--- config.mk ---
export PLATFORM = ihp-sg13g2
export DESIGN_NAME = dac_prog_rx
export DESIGN_NICKNAME = d
export VERILOG_FILES = /design/src/rtl/dac_prog_rx.sv
export SDC_FILE = /design/constraint.sdc
export NUM_CORES = 1
export LEC_CHECK = 0
export ABC_AREA = 1
export BUFFER_PORTS_ARGS = -buffer_cell sg13g2_buf_2
export CAP_MARGIN = 20
export CORE_MARGIN = 35
export CORE_UTILIZATION = 50
export CTS_CLUSTER_DIAMETER = 40
export CTS_CLUSTER_SIZE = 8
export DETAILED_ROUTE_END_ITERATION = 10
export GPL_TIMING_DRIVEN = 0
export PLACE_DENSITY_LB_ADDON = 0.2
export SKIP_CTS_REPAIR_TIMING = 1
export SLEW_MARGIN = 10
export SYNTH_ARGS = -nofsm -noshare
export SYNTH_HDL_FRONTEND = slang
export SYNTH_SLANG_ARGS = --single-unit
--- constraint.sdc ---
create_clock -name clk -period 0.98 [get_ports clk]
set_clock_uncertainty 0.1 [all_clocks]
set_input_delay 0.147 -clock clk [delete_from_list [all_inputs] [get_ports clk]]
set_output_delay 0.147 -clock clk [all_outputs]
set_load 0.1 [all_outputs]
--- src/rtl/dac_prog_rx.sv ---
// dac_prog_rx
// Chip-side receiver for the serial-strobe DAC programming interface.
// Keeps one sign+magnitude word per channel and drives all of them,
// flattened, to the per-channel DACs. While the programming window
// (sel_ext_addr) is open, the external channel address is forwarded.
// Every interface input is asynchronous and passes through its own
// synchronizer chain.
//
// Optional feature macro: DAC_READBACK_EN (adds rd_ch/rd_word readback)
//
// Ports
//   clk, rst_n    system clock, asynchronous active-low reset
//   sel_ext_addr  programming / external-addressing window (async)
//   dac_stb       strobe: rise latches address, fall latches value (async)
//   dac_data      address in the address phase, magnitude in the value phase
//   dac_sgn       sign of the value (0 = electrons)
//   dac_cfg       channel k word at [6k+5:6k] = {sgn,mag}
//   ext_addr_en   synchronized sel_ext_addr
//   ext_addr      forwarded external channel address
//   wr_pulse      one-cycle pulse on each committed write
//   addr_err      one-cycle pulse, address out of range, write discarded
//   abort_err     one-cycle pulse, window closed with strobe high
//   cfg_valid     sticky, all channels written at least once
//   rd_ch/rd_word channel readback, 1-cycle latency (DAC_READBACK_EN only)
module dac_prog_rx #(
  parameter int         N_CH        = 16,
  parameter int         SYNC_STAGES = 2,
  parameter logic [5:0] RST_WORD    = 6'h00
) (
  input  logic              clk,
  input  logic              rst_n,
  input  logic              sel_ext_addr,
  input  logic              dac_stb,
  input  logic [4:0]        dac_data,
  input  logic              dac_sgn,
  output logic [N_CH*6-1:0] dac_cfg,
  output logic              ext_addr_en,
  output logic [3:0]        ext_addr,
  output logic              wr_pulse,
  output logic              addr_err,
  output logic              abort_err,
  output logic              cfg_valid
`ifdef DAC_READBACK_EN
  ,
  input  logic [3:0]        rd_ch,
  output logic [5:0]        rd_word
`endif
);

  typedef enum logic [1:0] {IDLE = 2'd0, ADDR = 2'd1, DATA = 2'd2, DONE = 2'd3} state_t;

  localparam logic [4:0] N_CH_W = 5'(N_CH);

  // Synchronizer chain, bundle order {sel, stb, sgn, data[4:0]}
  logic [7:0] sync_q [SYNC_STAGES];
  logic       sel_s;
  logic       stb_s;
  logic       sgn_s;
  logic [4:0] data_s;

  assign {sel_s, stb_s, sgn_s, data_s} = sync_q[SYNC_STAGES-1];

  state_t              state_q, state_d;
  logic                stb_prev_q;
  logic [4:0]          addr_q, addr_d;
  logic [N_CH*6-1:0]   cfg_q, cfg_d;
  logic [N_CH-1:0]     mask_q, mask_d;
  logic [3:0]          ext_addr_q, ext_addr_d;
  logic                wr_q, wr_d;
  logic                aerr_q, aerr_d;
  logic                abort_q, abort_d;
  logic                cfg_valid_q, cfg_valid_d;
  logic                stb_rise_s;
  logic                stb_fall_s;

  assign stb_rise_s = stb_s & ~stb_prev_q;
  assign stb_fall_s = ~stb_s & stb_prev_q;

  // Shift every interface input through the synchronizer stages
  always_ff @(posedge clk or negedge rst_n) begin
    if (!rst_n) begin
      for (int i = 0; i < SYNC_STAGES; i++) sync_q[i] <= 8'h00;
    end else begin
      sync_q[0] <= {sel_ext_addr, dac_stb, dac_sgn, dac_data};
      for (int i = 1; i < SYNC_STAGES; i++) sync_q[i] <= sync_q[i-1];
    end
  end

  // State, channel words, written mask and registered outputs
  always_ff @(posedge clk or negedge rst_n) begin
    if (!rst_n) begin
      state_q     <= IDLE;
      stb_prev_q  <= 1'b0;
      addr_q      <= 5'd0;
      cfg_q       <= {N_CH{RST_WORD}};
      mask_q      <= '0;
      ext_addr_q  <= 4'd0;
      wr_q        <= 1'b0;
      aerr_q      <= 1'b0;
      abort_q     <= 1'b0;
      cfg_valid_q <= 1'b0;
    end else begin
      state_q     <= state_d;
      stb_prev_q  <= stb_s;
      addr_q      <= addr_d;
      cfg_q       <= cfg_d;
      mask_q      <= mask_d;
      ext_addr_q  <= ext_addr_d;
      wr_q        <= wr_d;
      aerr_q      <= aerr_d;
      abort_q     <= abort_d;
      cfg_valid_q <= cfg_valid_d;
    end
  end

  // Next-state, write commit and pulse generation
  always_comb begin
    state_d     = state_q;
    addr_d      = addr_q;
    cfg_d       = cfg_q;
    mask_d      = mask_q;
    wr_d        = 1'b0;
    aerr_d      = 1'b0;
    abort_d     = 1'b0;
    ext_addr_d  = ext_addr_q;
    // One cycle behind the mask so the flag trails the last write
    cfg_valid_d = cfg_valid_q | (&mask_q);

    case (state_q)
      IDLE: begin
        // Entering with the strobe already high would latch a half strobe
        if (sel_s && !stb_s) state_d = ADDR;
        else                 state_d = IDLE;
      end
      ADDR: begin
        if (stb_rise_s) begin
          addr_d = data_s;
          if (data_s >= N_CH_W) begin
            aerr_d  = 1'b1;
            state_d = DONE;
          end else begin
            state_d = DATA;
          end
        end else if (!sel_s) begin
          state_d = IDLE;
        end else begin
          state_d = ADDR;
        end
      end
      DATA: begin
        // A strobe fall wins over a simultaneous window close
        if (stb_fall_s) begin
          for (int k = 0; k < N_CH; k++) begin
            if (addr_q == 5'(k)) begin
              cfg_d[6*k +: 6] = {sgn_s, data_s};
              mask_d[k]       = 1'b1;
            end else begin
              mask_d[k] = mask_d[k];
            end
          end
          wr_d = 1'b1;
          if (sel_s) state_d = DONE;
          else       state_d = IDLE;
        end else if (!sel_s) begin
          abort_d = stb_s;
          state_d = IDLE;
        end else begin
          state_d = DATA;
        end
      end
      DONE: begin
        // Only one write per window; wait for the window to close
        if (!sel_s) state_d = IDLE;
        else        state_d = DONE;
      end
      default: state_d = IDLE;
    endcase

    // Live address before the address strobe, latched address after it
    if (sel_s) begin
      if (state_q == IDLE || state_q == ADDR) ext_addr_d = data_s[3:0];
      else                                    ext_addr_d = addr_q[3:0];
    end else begin
      ext_addr_d = ext_addr_q;
    end
  end

  assign dac_cfg     = cfg_q;
  assign ext_addr_en = sel_s;
  assign ext_addr    = ext_addr_q;
  assign wr_pulse    = wr_q;
  assign addr_err    = aerr_q;
  assign abort_err   = abort_q;
  assign cfg_valid   = cfg_valid_q;

`ifdef DAC_READBACK_EN
  logic [5:0] rd_word_q;
  logic [5:0] rd_word_d;

  // Readback mux; out-of-range channels read as zero
  always_comb begin
    rd_word_d = 6'h00;
    for (int k = 0; k < N_CH; k++) begin
      if (rd_ch == 4'(k)) rd_word_d = cfg_q[6*k +: 6];
      else                rd_word_d = rd_word_d;
    end
  end

  // Readback register
  always_ff @(posedge clk or negedge rst_n) begin
    if (!rst_n) rd_word_q <= 6'h00;
    else        rd_word_q <= rd_word_d;
  end

  assign rd_word = rd_word_q;
`endif

endmodule
--- ihp-sg13g2_excerpts/config.mk ---
# Some lines of ihp-sg13g2/config.mk
# The design's config.mk overrides what is set with ?=.
export DONT_USE_CELLS += \
sg13g2_lgcp_1 \
sg13g2_sighold \
sg13g2_slgcp_1 \
sg13g2_dfrbp_2
export IO_PLACER_V ?= Metal2
export IO_PLACER_H ?= Metal3
export MIN_ROUTING_LAYER    ?= Metal2
export MAX_ROUTING_LAYER    ?= Metal5
--- ihp-sg13g2_excerpts/tech.lef ---
# Some lines of ihp-sg13g2/lef/sg13g2_tech.lef
LAYER Metal1
  TYPE ROUTING ;
  DIRECTION HORIZONTAL ;
  PITCH 0.42 ;
  WIDTH 0.16 ;
END Metal1
LAYER Metal2
  TYPE ROUTING ;
  DIRECTION VERTICAL ;
  PITCH 0.48 ;
  WIDTH 0.20 ;
END Metal2
LAYER Metal3
  TYPE ROUTING ;
  DIRECTION HORIZONTAL ;
  PITCH 0.42 ;
  WIDTH 0.20 ;
END Metal3
LAYER Metal4
  TYPE ROUTING ;
  DIRECTION VERTICAL ;
  PITCH 0.48 ;
  WIDTH 0.20 ;
END Metal4
LAYER Metal5
  TYPE ROUTING ;
  DIRECTION HORIZONTAL ;
  PITCH 0.42 ;
  WIDTH 0.20 ;
END Metal5
# Some lines of ihp-sg13g2/lef/sg13g2_stdcell.lef
SITE CoreSite
  CLASS CORE ;
  SIZE 0.48 BY 3.78 ;
END CoreSite
--- ihp-sg13g2_excerpts/setRC.tcl ---
# Some lines of ihp-sg13g2/setRC.tcl
# kohm/um and pF/um, for estimates until the routed wires are extracted.
set_layer_rc -layer Metal2 -resistance 2.53519E-03 -capacitance 1.69121E-04
set_layer_rc -layer Metal3 -resistance 1.54329E-03 -capacitance 1.82832E-04
set_layer_rc -layer Metal4 -resistance 6.31424E-04 -capacitance 1.66454E-04
set_layer_rc -layer Metal5 -resistance 6.84051E-04 -capacitance 8.57431E-05
set_wire_rc -signal -resistance 2.07259E-03 -capacitance 1.73072E-04
set_wire_rc -clock -resistance 2.48603E-03 -capacitance 1.44812E-04
--- ihp-sg13g2_excerpts/cells.lib ---
/* An excerpt, not the whole library; the values are those that the flow read. It holds, for a
   selection of cell families, the type with the most total area after synthesis of the first run.
   Some cells of the worst setup path after synthesis of the first run are included. Delay tables
   are given for some arcs of that path. The other tables are samples, cut to their first index
   points. Everything else is left out. */
/* ihp-sg13g2/lib/sg13g2_stdcell_typ_1p20V_25C.lib */
library (sg13g2_stdcell_typ_1p20V_25C) {
  delay_model : table_lookup;
  capacitive_load_unit (1,pf);
  leakage_power_unit : "1pW";
  time_unit : "1ns";
  voltage_unit : "1V";
  input_threshold_pct_fall : 50;
  input_threshold_pct_rise : 50;
  nom_temperature : 25;
  nom_voltage : 1.2;
  output_threshold_pct_fall : 50;
  output_threshold_pct_rise : 50;
  slew_lower_threshold_pct_fall : 20;
  slew_lower_threshold_pct_rise : 20;
  slew_upper_threshold_pct_fall : 80;
  slew_upper_threshold_pct_rise : 80;
  operating_conditions (sg13g2_stdcell_typ_1p20V_25C) {
    process : 1;
    temperature : 25;
    voltage : 1.2;
  }
  power_lut_template (POWER_7x7ds1) {
    variable_1 : input_transition_time;
    variable_2 : total_output_net_capacitance;
  }
  lu_table_template (TIMING_DELAY_7x7ds1) {
    variable_1 : input_net_transition;
    variable_2 : total_output_net_capacitance;
  }
  power_lut_template (passive_POWER_7x1ds1) {
    variable_1 : input_transition_time;
  }
  cell (sg13g2_buf_1) {
    area : 7.2576;
    cell_leakage_power : 110.317;
    pin (X) {
      direction : "output";
      function : "A";
      timing () {
        related_pin : "A";
        timing_sense : positive_unate;
        timing_type : combinational;
        cell_rise (TIMING_DELAY_7x7ds1) {
          index_1 ("0.0186, 0.0966, 0.174, 0.3294, 0.6408, 1.263, 2.5074");
          index_2 ("0.001, 0.0234, 0.039, 0.0648, 0.108, 0.18, 0.3");
          values ( \
            "0.0497009, 0.115315, 0.158891, 0.230819, 0.350969, 0.551218, 0.884669", \
            "0.0829743, 0.149228, 0.192875, 0.26469, 0.385024, 0.585176, 0.91895", \
            "0.103788, 0.170779, 0.214343, 0.286279, 0.406452, 0.606907, 0.940268", \
            "0.132908, 0.202704, 0.246186, 0.317797, 0.437829, 0.63809, 0.971759", \
            "0.172056, 0.249008, 0.292117, 0.363637, 0.483223, 0.683356, 1.01661", \
            "0.224761, 0.315172, 0.358203, 0.429152, 0.5489, 0.747993, 1.08054", \
            "0.295565, 0.406667, 0.45348, 0.525325, 0.64542, 0.845755, 1.1786" \
          );
        }
      }
    }
    pin (A) {
      direction : "input";
      capacitance : 0.00226339;
    }
  }
  cell (sg13g2_dfrbpq_1) {
    area : 48.9888;
    cell_leakage_power : 510.516;
    pin (Q) {
      direction : "output";
      function : "IQ";
    }
    pin (CLK) {
      direction : "input";
      capacitance : 0.00276968;
      internal_power () {
        rise_power (passive_POWER_7x1ds1) {
          index_1 ("0.0186, 0.0966, 0.174");
          values ( \
            "0.0110468, 0.0106605, 0.0106869" \
          );
        }
      }
    }
    pin (D) {
      direction : "input";
      capacitance : 0.00141962;
    }
    pin (RESET_B) {
      direction : "input";
      capacitance : 0.00508666;
    }
    ff (IQ,IQN) {
      clear : "RESET_B'";
      clocked_on : "CLK";
      next_state : "D";
    }
  }
  cell (sg13g2_inv_1) {
    area : 5.4432;
    cell_leakage_power : 63.0032;
    pin (Y) {
      direction : "output";
      function : "!(A)";
    }
    pin (A) {
      direction : "input";
      capacitance : 0.00286745;
    }
  }
  cell (sg13g2_nand2_1) {
    area : 7.2576;
    pin (Y) {
      direction : "output";
      function : "!(A*B)";
      timing () {
        related_pin : "B";
        timing_sense : negative_unate;
        timing_type : combinational;
        cell_fall (TIMING_DELAY_7x7ds1) {
          index_1 ("0.0186, 0.0966, 0.174, 0.3294, 0.6408, 1.263, 2.5074");
          index_2 ("0.001, 0.0234, 0.039, 0.0648, 0.108, 0.18, 0.3");
          values ( \
            "0.0350609, 0.128175, 0.191859, 0.297118, 0.473446, 0.766725, 1.25585", \
            "0.0596944, 0.16506, 0.229528, 0.335047, 0.5114, 0.805367, 1.2942", \
            "0.0739712, 0.196359, 0.264002, 0.370969, 0.547623, 0.84148, 1.33094", \
            "0.0923331, 0.247586, 0.323694, 0.43819, 0.618674, 0.913244, 1.40263", \
            "0.116725, 0.327295, 0.421046, 0.55329, 0.750662, 1.05624, 1.54838", \
            "0.151386, 0.445147, 0.56843, 0.735453, 0.970356, 1.31214, 1.83084", \
            "0.202186, 0.606791, 0.781096, 1.00635, 1.30755, 1.72415, 2.31785" \
          );
        }
      }
    }
    pin (A) {
      direction : "input";
      capacitance : 0.00288593;
    }
    pin (B) {
      direction : "input";
      capacitance : 0.00297812;
    }
  }
  cell (sg13g2_nand4_1) {
    area : 10.8864;
    cell_leakage_power : 91.5718;
    pin (Y) {
      direction : "output";
      function : "!(A*B*C*D)";
      internal_power () {
        related_pin : "D";
        rise_power (POWER_7x7ds1) {
          index_1 ("0.0186, 0.0966");
          index_2 ("0.001, 0.0234");
          values ( \
            "0.00263713, 0.00259477", \
            "0.00240867, 0.00250077" \
          );
        }
      }
    }
    pin (A) {
      direction : "input";
      capacitance : 0.00287103;
    }
    pin (B) {
      direction : "input";
      capacitance : 0.00301034;
    }
    pin (C) {
      direction : "input";
      capacitance : 0.00302907;
    }
    pin (D) {
      direction : "input";
      capacitance : 0.00299934;
    }
  }
  cell (sg13g2_nor2_1) {
    area : 7.2576;
    cell_leakage_power : 82.9235;
    pin (Y) {
      direction : "output";
      function : "!(A+B)";
    }
    pin (A) {
      direction : "input";
      capacitance : 0.00304068;
    }
    pin (B) {
      direction : "input";
      capacitance : 0.00291906;
    }
  }
}
======== The excerpt's cells in the synthesized netlist of the first run ========
cells by type
  library cell      number  area of all instances (µm²)
  dfrbpq_1          144     7054.4
  nand4_1           115     1251.9
  nand2_1           104     754.8
  buf_1             28      203.2
  inv_1             17      92.5
  nor2_1            8       58.1
  other types (16)  185     2075.7
  all cells         601     11490.6

======== Cell delays on the worst setup path before layout of the first run ========
Ideal clock, no wire load.
start of the path
  path kind ............................... register to register
  clock arrival at the launching flip-flop .. 0.0000 ns
arcs
  library cell  timing arc  transitions   input transition (ns)  fanout  output load (pF)  arc delay (ns)
  dfrbpq_1      CLK -> Q    rise -> rise  0.0000                 2       0.1023            0.4314
  buf_1         A -> X      rise -> rise  0.4194                 8       0.0245            0.2193
  nand2_1       B -> Y      rise -> fall  0.1117                 3       0.0082            0.0976
  inv_1         A -> Y      fall -> rise  0.0675                 4       0.0117            0.0704
  nand2_1       A -> Y      rise -> fall  0.0631                 1       0.0028            0.0518
  nand3_1       A -> Y      fall -> rise  0.0373                 1       0.0014            0.0325
end of the path
  arrival ................................. 0.9030 ns
  required time ........................... 0.7594 ns
  slack ................................... -0.1435 ns

==> run metrics, run 1 <==
Post-route DRC 0; via count 6040; crit path DAT 1460 ps; CTS root buf buf_8; Max rail drop VDD 17400 µV; internal power 15.6 mW; Yosys reg bits 144; clk sinks 144; RSZ-0062 raised after global routing true; Mapped Nets 611; vias in the first global route 5656; Worst Slack Setup Final -345 ps; sequential fraction of design power 0.436; Port Buffers 114; CTS tree built; Relative slew margins 0.896; grt ovf 0; DRT iter0 DRCs 556; Final setup viols 115; Clk pwr share 0.339; Synth Warn # 1; violated checks fanout limit, setup timing; WL/cell 37.7 µm; crit share post-route 1.35; Syn-to-layout area delta 59.3%; share of cells above drive strength 1 0.563; DR pass1 iterations 5; routed wl Metal4 2.53 mm; first-pass GRT wire length 42.2 mm; most frequent cells in the layout buf_8, nand2_2, nand4_1, dfrbpq_2, nand2_1; Placer Congestion 0.519; CP Capture Type flip-flop; Antenna Nets Post-Route 0; IO Count 115; Critical Path Fanout Max 8; # Max-Cap Violations 0; Hold WC Path Type flip-flop to flip-flop; Final Hold Fails 0; WL Metal3 13.9 mm; height of the die 222 µm; detailed placement HPWL 22.1 mm; Sw Share 0.256; max-slew violations 0; Worst-path clk slew 30 ps; pins over their fanout limit 1; Die W 222 µm; part of the power in combinational logic 0.225; CTS H-tree lvls 5; Pleak 523 nW; CORE AREA 22300 µm²; antenna violations before repair 0; Initial Utilization 0.516; full die area 49100 µm²; tapcell count 0; Least-Margin Pin Slew 261 ps; Setup crit start kind flip-flop; CTS buffer count 49; outcome finished, violations left; final wirelength 34.1 mm; syn avg cell area 19.1 µm²; Antenna Cells 0; top_reg_cell synth dfrbpq_1; Metal2 Wirelength 17.7 mm; Max Root-Sink Buffers 3; critical path class flip-flop to flip-flop; hold slack 91.0 ps; most common cell after layout, fill and taps aside buf_8; all-layer global routing usage 0.0775; largest net degree at the start of global routing 17; Seq/Total Area, Yosys 0.614; vias per inst 6.68; post-synthesis cell area 11500 µm²; worst path required time 1120 ps; net switching power 5.37 mW; number of distinct library cells after synthesis 22; maximum operating frequency 755 MHz; Syn Inst Count 601; Clk Latency, worst-skew pair 380 ps; Total Negative Setup Slacks -27060 ps; Tmin final 1330 ps; FP Rows 39; pwr dens 1150 nW/µm²; fin nets 900
==> critical path, cell delays in order, from the launching register on <==
cell,delay (ps)
dfrbpq_2,190
inv_4,40
nand2_2,100
buf_1,110
nor3_2,160
buf_8,140
buf_16,70
buf_16,70
nand4_1,140
nand2_1,80
==> worst paths after layout <==
kind	start	endpoint	slack, ps	cells past startpoint
max	state_q[0]	dac_cfg[80]	-350	9
min	sync_q[11]	data_s[3]	90	0
max reg2reg	state_q[0]	dac_cfg[80]	-350	9
min reg2reg	sync_q[11]	data_s[3]	90	0
max in group asynchronous	rst_n	ext_addr[1]	30	6
min in group asynchronous	rst_n	mask_q[13]	170	3
==> synthesized netlist by cell type (3+ instances only) <==
master / number / area [µm²]
nand4_1: 115 / 1250
inv_4: 4 / 43.5
nand2_1: 104 / 755
dfrbpq_1: 144 / 7050
buf_1: 28 / 203
nand2b_1: 9 / 81.6
buf_2: 18 / 163
buf_8: 6 / 142
inv_1: 17 / 92.5
buf_4: 13 / 189
nand3_1: 11 / 99.8
nor2_1: 8 / 58.1
nand2_2: 110 / 1200
a21oi_1: 3 / 27.2
==> cell type report <==
type | instances | area [µm²]
clock buffers | 49 | 1500
fillers | 650 | 3990
clock inverters | 16 | 87.1
repair buffers | 241 | 4740
multi-input cells | 371 | 3690
flip-flops and latches | 144 | 7210
inverters | 21 | 147
plain buffers | 62 | 922
==> registers in the layout, indices dropped and copies added (netlist names) <==
name         flops
addr_err         1
ext_addr_en      1
stb_prev_q       1
cfg_valid        1
sync_q           8
stb_s            1
data_s           5
addr_q           5
sgn_s            1
abort_err        1
dac_cfg         96
mask_q          16
ext_addr         4
wr_pulse         1
state_q          2
==> stage by stage <==
step | power (mW) | instance area, µm² | utilization | setup WS, ps | cells
floorplan | 11.2 | 11500 | - | -52.5 | 601
global placement | 12.0 | 12500 | 0.562 | -1220 | 715
detailed placement | 12.3 | 13100 | 0.586 | -697 | 788
CTS | 19.3 | 14700 | 0.658 | -723 | 853
global route | 21.4 | 18300 | 0.821 | -406 | 904
finish | 21.0 | 18300 | 0.821 | -345 | 904
==> power groups by stage <==
stage,Clock [mW],Combinational (mW),Sequential [mW]
global route,7.38,4.89,9.18
global placement,0,2.99,9.01
detailed placement,0,3.28,9.00
CTS,7.05,3.30,8.94
finish,7.12,4.72,9.15
floorplan,0,1.04,10.2
==> logic make-up (layout without fill, tap and decap cells) <==
family,count (synthesis),in the layout,synth area share
AND/OR/NAND/NOR,364,364,0.307
flip-flops,144,144,0.614
buffers and inverters,86,389,0.0725
AO/OA/AOI/OAI,6,6,0.00505
multiplexers,1,1,0.00158
==> routing by layer <==
layer	share of wire	GRT usage	vias up
Metal1	-	-	2742
Metal2	0.52	0.191	2932
Metal3	0.41	0.121	366
Metal4	0.074	0.00470	0
Metal5	0	0	-
Power figures use the tool's default switching activity.
==> inputs of run 2 (changes only) <==
CTS_BUF_LIST = sg13g2_buf_16   (was unset)
==> run 2 against run 1 <==
  * The run still ends with fanout limit, setup timing unresolved
  * Critical path depth is 1 lower
  * Sequential share of layout area is 1.4 points higher
  * Final area is 5.3% lower
  * Critical path type unchanged
  * Die area stayed put
  * Cell count is 1.9% lower
  * Routed wire length is 2.7% lower
  * Setup slack worse by 97 ps
  * Via count is 1.8% lower
  * Critical endpoint is now dac_cfg[57]
  * Flip-flop and latch count stayed put
  * Register-to-register slack worse by 97 ps
  * Worst hold slack worse by 1.3 ps
==> run metrics, run 2 (same netlist as run 1, synthesis figures left out) <==
violated checks fanout limit, setup timing; # Max-Cap Violations 0; first-pass GRT wire length 42.8 mm; crit-path cells inv_4 -> buf_2 -> nor3_2 -> buf_2 -> buf_8 -> buf_1 -> nand4_1 -> nand2_1; RR Endpoint dac_cfg[57]; CP Capture Type flip-flop; max-slew violations 0; most common cell after layout, fill and taps aside dfrbpq_1; share of cells above drive strength 1 0.475; outcome finished, violations left; height of the die 222 µm; Critical Path Fanout Max 8; crit path DAT 1490 ps; Initial Utilization 0.516; Least-Margin Pin Slew 261 ps; critical path class flip-flop to flip-flop; grt ovf 0; max FFs per register 96; part of the power in combinational logic 0.182; CTS tree built; detailed placement HPWL 22.1 mm; CTS H-tree lvls 5; CTS buffer count 49; WL Metal3 13.6 mm; Final setup viols 119; DRT iter0 DRCs 461; Die W 222 µm; Tmin final 1420 ps; CTS root buf buf_16; vias per inst 6.68; fill count 762; Worst Slack Setup Final -442 ps; Clk Latency, worst-skew pair 290 ps; Relative slew margins 0.896; pwr dens 1330 nW/µm²; crit path to dac_cfg[57]; pins over their fanout limit 1; Setup crit start kind flip-flop; crit-path max cell delay 230 ps; largest net degree at the start of global routing 17; setup slack, reg-to-reg -440 ps; final wirelength 33.2 mm; clk sinks 144; internal power 17.5 mW; maximum operating frequency 703 MHz; Hold WC Path Type flip-flop to flip-flop; Final Hold Fails 0; antenna violations before repair 0; Antenna Nets Post-Route 0; Clk pwr share 0.428; worst path required time 1050 ps; Pleak 533 nW; all-layer global routing usage 0.0784; vias in the first global route 5684; Port Buffers 114; sequential fraction of design power 0.390; Reg2Reg Depth 8; Tot Pwr 23.1 mW; WL/cell 37.4 µm; CORE AREA 22300 µm²; full die area 49100 µm²; DR pass1 iterations 5; Worst-path clk slew 20 ps; fin nets 883; CP Launch Point addr_q[0]; Max rail drop VDD 22100 µV; FP Rows 39; worst reg2reg startpoint addr_q[0]; Max Root-Sink Buffers 3; Total Negative Setup Slacks -30800 ps; net switching power 5.64 mW; RSZ-0062 raised after global routing true; critical path's slowest cell nor3_2; Syn-to-layout area delta 50.8%; via count 5929; routed wl Metal4 2.43 mm; Antenna Cells 0; crit share post-route 1.45; Post-route DRC 0; Placer Congestion 0.519; most numerous cell on the critical path buf_2; most frequent cells in the layout dfrbpq_1, nand2_2, nand4_1, buf_4, nand2_1; Metal2 Wirelength 17.1 mm; IO Count 115; Sw Share 0.244; tapcell count 0
## run 2: cell types whose count changed in the layout (fill, tap and decap cells not counted), moves of 22 or more
cell	delta
dfrbpq_2	-79
dfrbpq_1	+79
buf_2	+34
buf_4	+70
buf_16	+22
buf_8	-127
## run 2: critical path, delay by kind of cell (launching register included)
family                 cells  cell delay (ps)
DFF                        1              220
buffers and inverters      5              530
and+or+nand+nor            3              450
## run 2: worst min path at each step
stage,start,depth (start not counted),endpoint
after floorplan,dac_data[2],0,sync_q[10]
after global placement,sync_q[13],0,sgn_s
after detailed placement,sync_q[15],0,ext_addr_en
after CTS,dac_data[4],1,sync_q[12]
after global routing,sync_q[11],0,data_s[3]
final,sync_q[11],0,data_s[3]
## run 2: metal layers
layer   global-route usage  share of wire  vias to the layer above
Metal4             0.00337          0.073                       10
Metal5                   0         0.0016                        -
Metal1                   -              -                     2724
Metal3               0.122           0.41                      293
Metal2               0.197           0.52                     2902
## run 2: area by class of cell
| cell class | instances | area (µm²) | share of cell area |
|---|---|---|---|
| timing repair buffer | 225 | 3280 | 0.189 |
| clock buffer | 49 | 2220 | 0.128 |
| multi-input combinational | 371 | 3670 | 0.211 |
| clock inverter | 16 | 87.1 | 0.00503 |
| sequential | 144 | 7070 | 0.408 |
| buffer | 61 | 871 | 0.0503 |
| inverter | 21 | 138 | 0.00796 |
## run 2: power by group through the flow
stage | Combinational (mW) | Sequential, mW | Clock [mW]
floorplan | 1.04 | 10.2 | 0
global placement | 2.99 | 9.01 | 0
detailed placement | 3.28 | 9.00 | 0
CTS | 3.30 | 8.96 | 9.84
global route | 4.39 | 9.05 | 10.2
finish | 4.21 | 9.01 | 9.90
## run 2: metrics by stage
stage	std cells	utilization	hold WS, ps	instance area, µm²	setup slack, ps
floorplan	601	-	79.2	11500	-52.5
global placement	715	0.562	84.0	12500	-1220
detailed placement	788	0.586	84.1	13100	-697
CTS	853	0.690	-190	15400	-706
global route	887	0.778	91.4	17300	-477
finish	887	0.778	89.7	17300	-442
==> inputs of run 3 (changes only) <==
TNS_END_PERCENT = 30   (was unset)
==> run 3 against run 2 <==
  * Highest routed layer is now Metal4
  * Routed wire length fell by 7.7%
  * The flow still finishes with violations (fanout limit, setup timing)
  * Clock power barely moved
  * Critical path depth down 1
  * Combinational power rose by 1%
  * Register-to-register slack better by 180 ps
  * Cell count unchanged
  * Die area unchanged
==> run metrics, run 3 (same netlist as run 1, synthesis figures left out) <==
outcome finished, violations left; violated checks fanout limit, setup timing; fill count 836; final wirelength 30.6 mm; max-slew violations 0; Post-route DRC 0; Placed Cells incl. Taps 787; Setup crit start kind flip-flop; crit-path cells nor2b_2 -> buf_8 -> buf_4 -> buf_8 -> buf_8 -> nand4_1 -> nand2_2; crit-path max cell delay 200 ps; full die area 49100 µm²; via count 5530; Critical Path Fanout Max 8; max FFs per register 96; maximum operating frequency 806 MHz; Clk Latency, worst-skew pair 290 ps; Tmin final 1240 ps; grt ovf 0; # Max-Cap Violations 0; Pleak 523 nW; critical path's slowest cell dfrbpq_2; DR pass1 iterations 6; clk sinks 144; IO Count 115; hold slack 89.9 ps; WL/cell 34.5 µm; share of cells above drive strength 1 0.453; Relative slew margins 0.904; RSZ-0062 raised after global routing true; Tot Pwr 23.1 mW; Antenna Nets Post-Route 0; FF+latch area 7070 µm²; Initial Utilization 0.516; CTS root buf buf_16; Worst-path clk slew 20 ps; Worst Slack Setup Final -261 ps; Hold WC Path Type flip-flop to flip-flop; Max Root-Sink Buffers 3; CTS buffer count 49; pwr dens 1350 nW/µm²; Port Buffers 114; crit path DAT 1310 ps; Syn-to-layout area delta 49.5%; Multi-input gate area 3670 µm²; height of the die 222 µm; DRT iter0 DRCs 386; vias in the first global route 5562; Final Core Density 0.771; Max rail drop VDD 18300 µV; pins over their fanout limit 1; largest net degree at the start of global routing 17; Final setup viols 119; FP Rows 39; vias per inst 6.23; worst path required time 1040 ps; antenna violations before repair 0; CP Capture Type flip-flop; Antenna Cells 0; CORE AREA 22300 µm²; most frequent cells in the layout dfrbpq_1, buf_4, nand2_2, nand4_1, nand2_1; critical path class flip-flop to flip-flop; Cell Count, Final, Fillers Out 887; all-layer global routing usage 0.0766; detailed placement HPWL 21.3 mm; Final Hold Fails 0; CTS H-tree lvls 5; tapcell count 0; most numerous cell on the critical path buf_8; CTS tree built; crit share post-route 1.27; most common cell after layout, fill and taps aside dfrbpq_1; Placer Congestion 0.541; Least-Margin Pin Slew 240 ps; first-pass GRT wire length 42.0 mm; Die W 222 µm; fin nets 883
==> run 3: per-layer routing <==
metal | global-route usage | routed length (µm) | vias up
Metal1 | - | - | 2716
Metal5 | 0 | 0 | -
Metal3 | 0.124 | 13300 | 184
Metal2 | 0.188 | 16200 | 2630
Metal4 | 0.000621 | 1160 | 0
==> run 3: critical path, delay by kind of cell, from the launching register on <==
kind | cells | cell delay, ps
buffers and inverters | 4 | 410
DFF | 1 | 200
and+or+nand+nor | 3 | 410
==> run 3: stage by stage <==
| step | cell area [µm²] | TNS, ps | worst slack, ps |
|---|---|---|---|
| final | 17200 | -21730 | -261 |
| after global routing | 17200 | -28450 | -326 |
| after CTS | 15400 | -47980 | -512 |
| after detailed placement | 13100 | -58310 | -488 |
| after global placement | 12500 | -185870 | -1200 |
| after floorplan | 11500 | -3100 | -60.0 |
==> run 3: final cells by class <==
cell class              count  area share
plain buffers              64      0.0550
clock buffers              49       0.129
clock inverters            16     0.00507
inverters                  21     0.00792
multi-input cells         371       0.214
flip-flops and latches    144       0.411
repair buffers            222       0.178
==> run 3: path summary, 6_finish.rpt <==
| kind | startpoint | end | slack [ps] | cells past startpoint |
|---|---|---|---|---|
| max in group asynchronous | rst_n | dac_cfg[44] | 70 | 4 |
| worst min register to register | sync_q[11] | data_s[3] | 90 | 0 |
| min in group asynchronous | rst_n | dac_cfg[90] | 120 | 2 |
| worst min-delay path | sync_q[11] | data_s[3] | 90 | 0 |
| worst max-delay path | addr_q[1] | dac_cfg[22] | -260 | 7 |
| worst max register to register | addr_q[1] | dac_cfg[22] | -260 | 7 |
==> run 3: report_power, final <==
group | total [mW] | switching, mW | internal, mW
combinational | 4.27 | 2.70 | 1.57
clock | 9.87 | 2.59 | 7.28
sequential | 9.00 | 0.262 | 8.74
total | 23.1 | 5.55 | 17.6
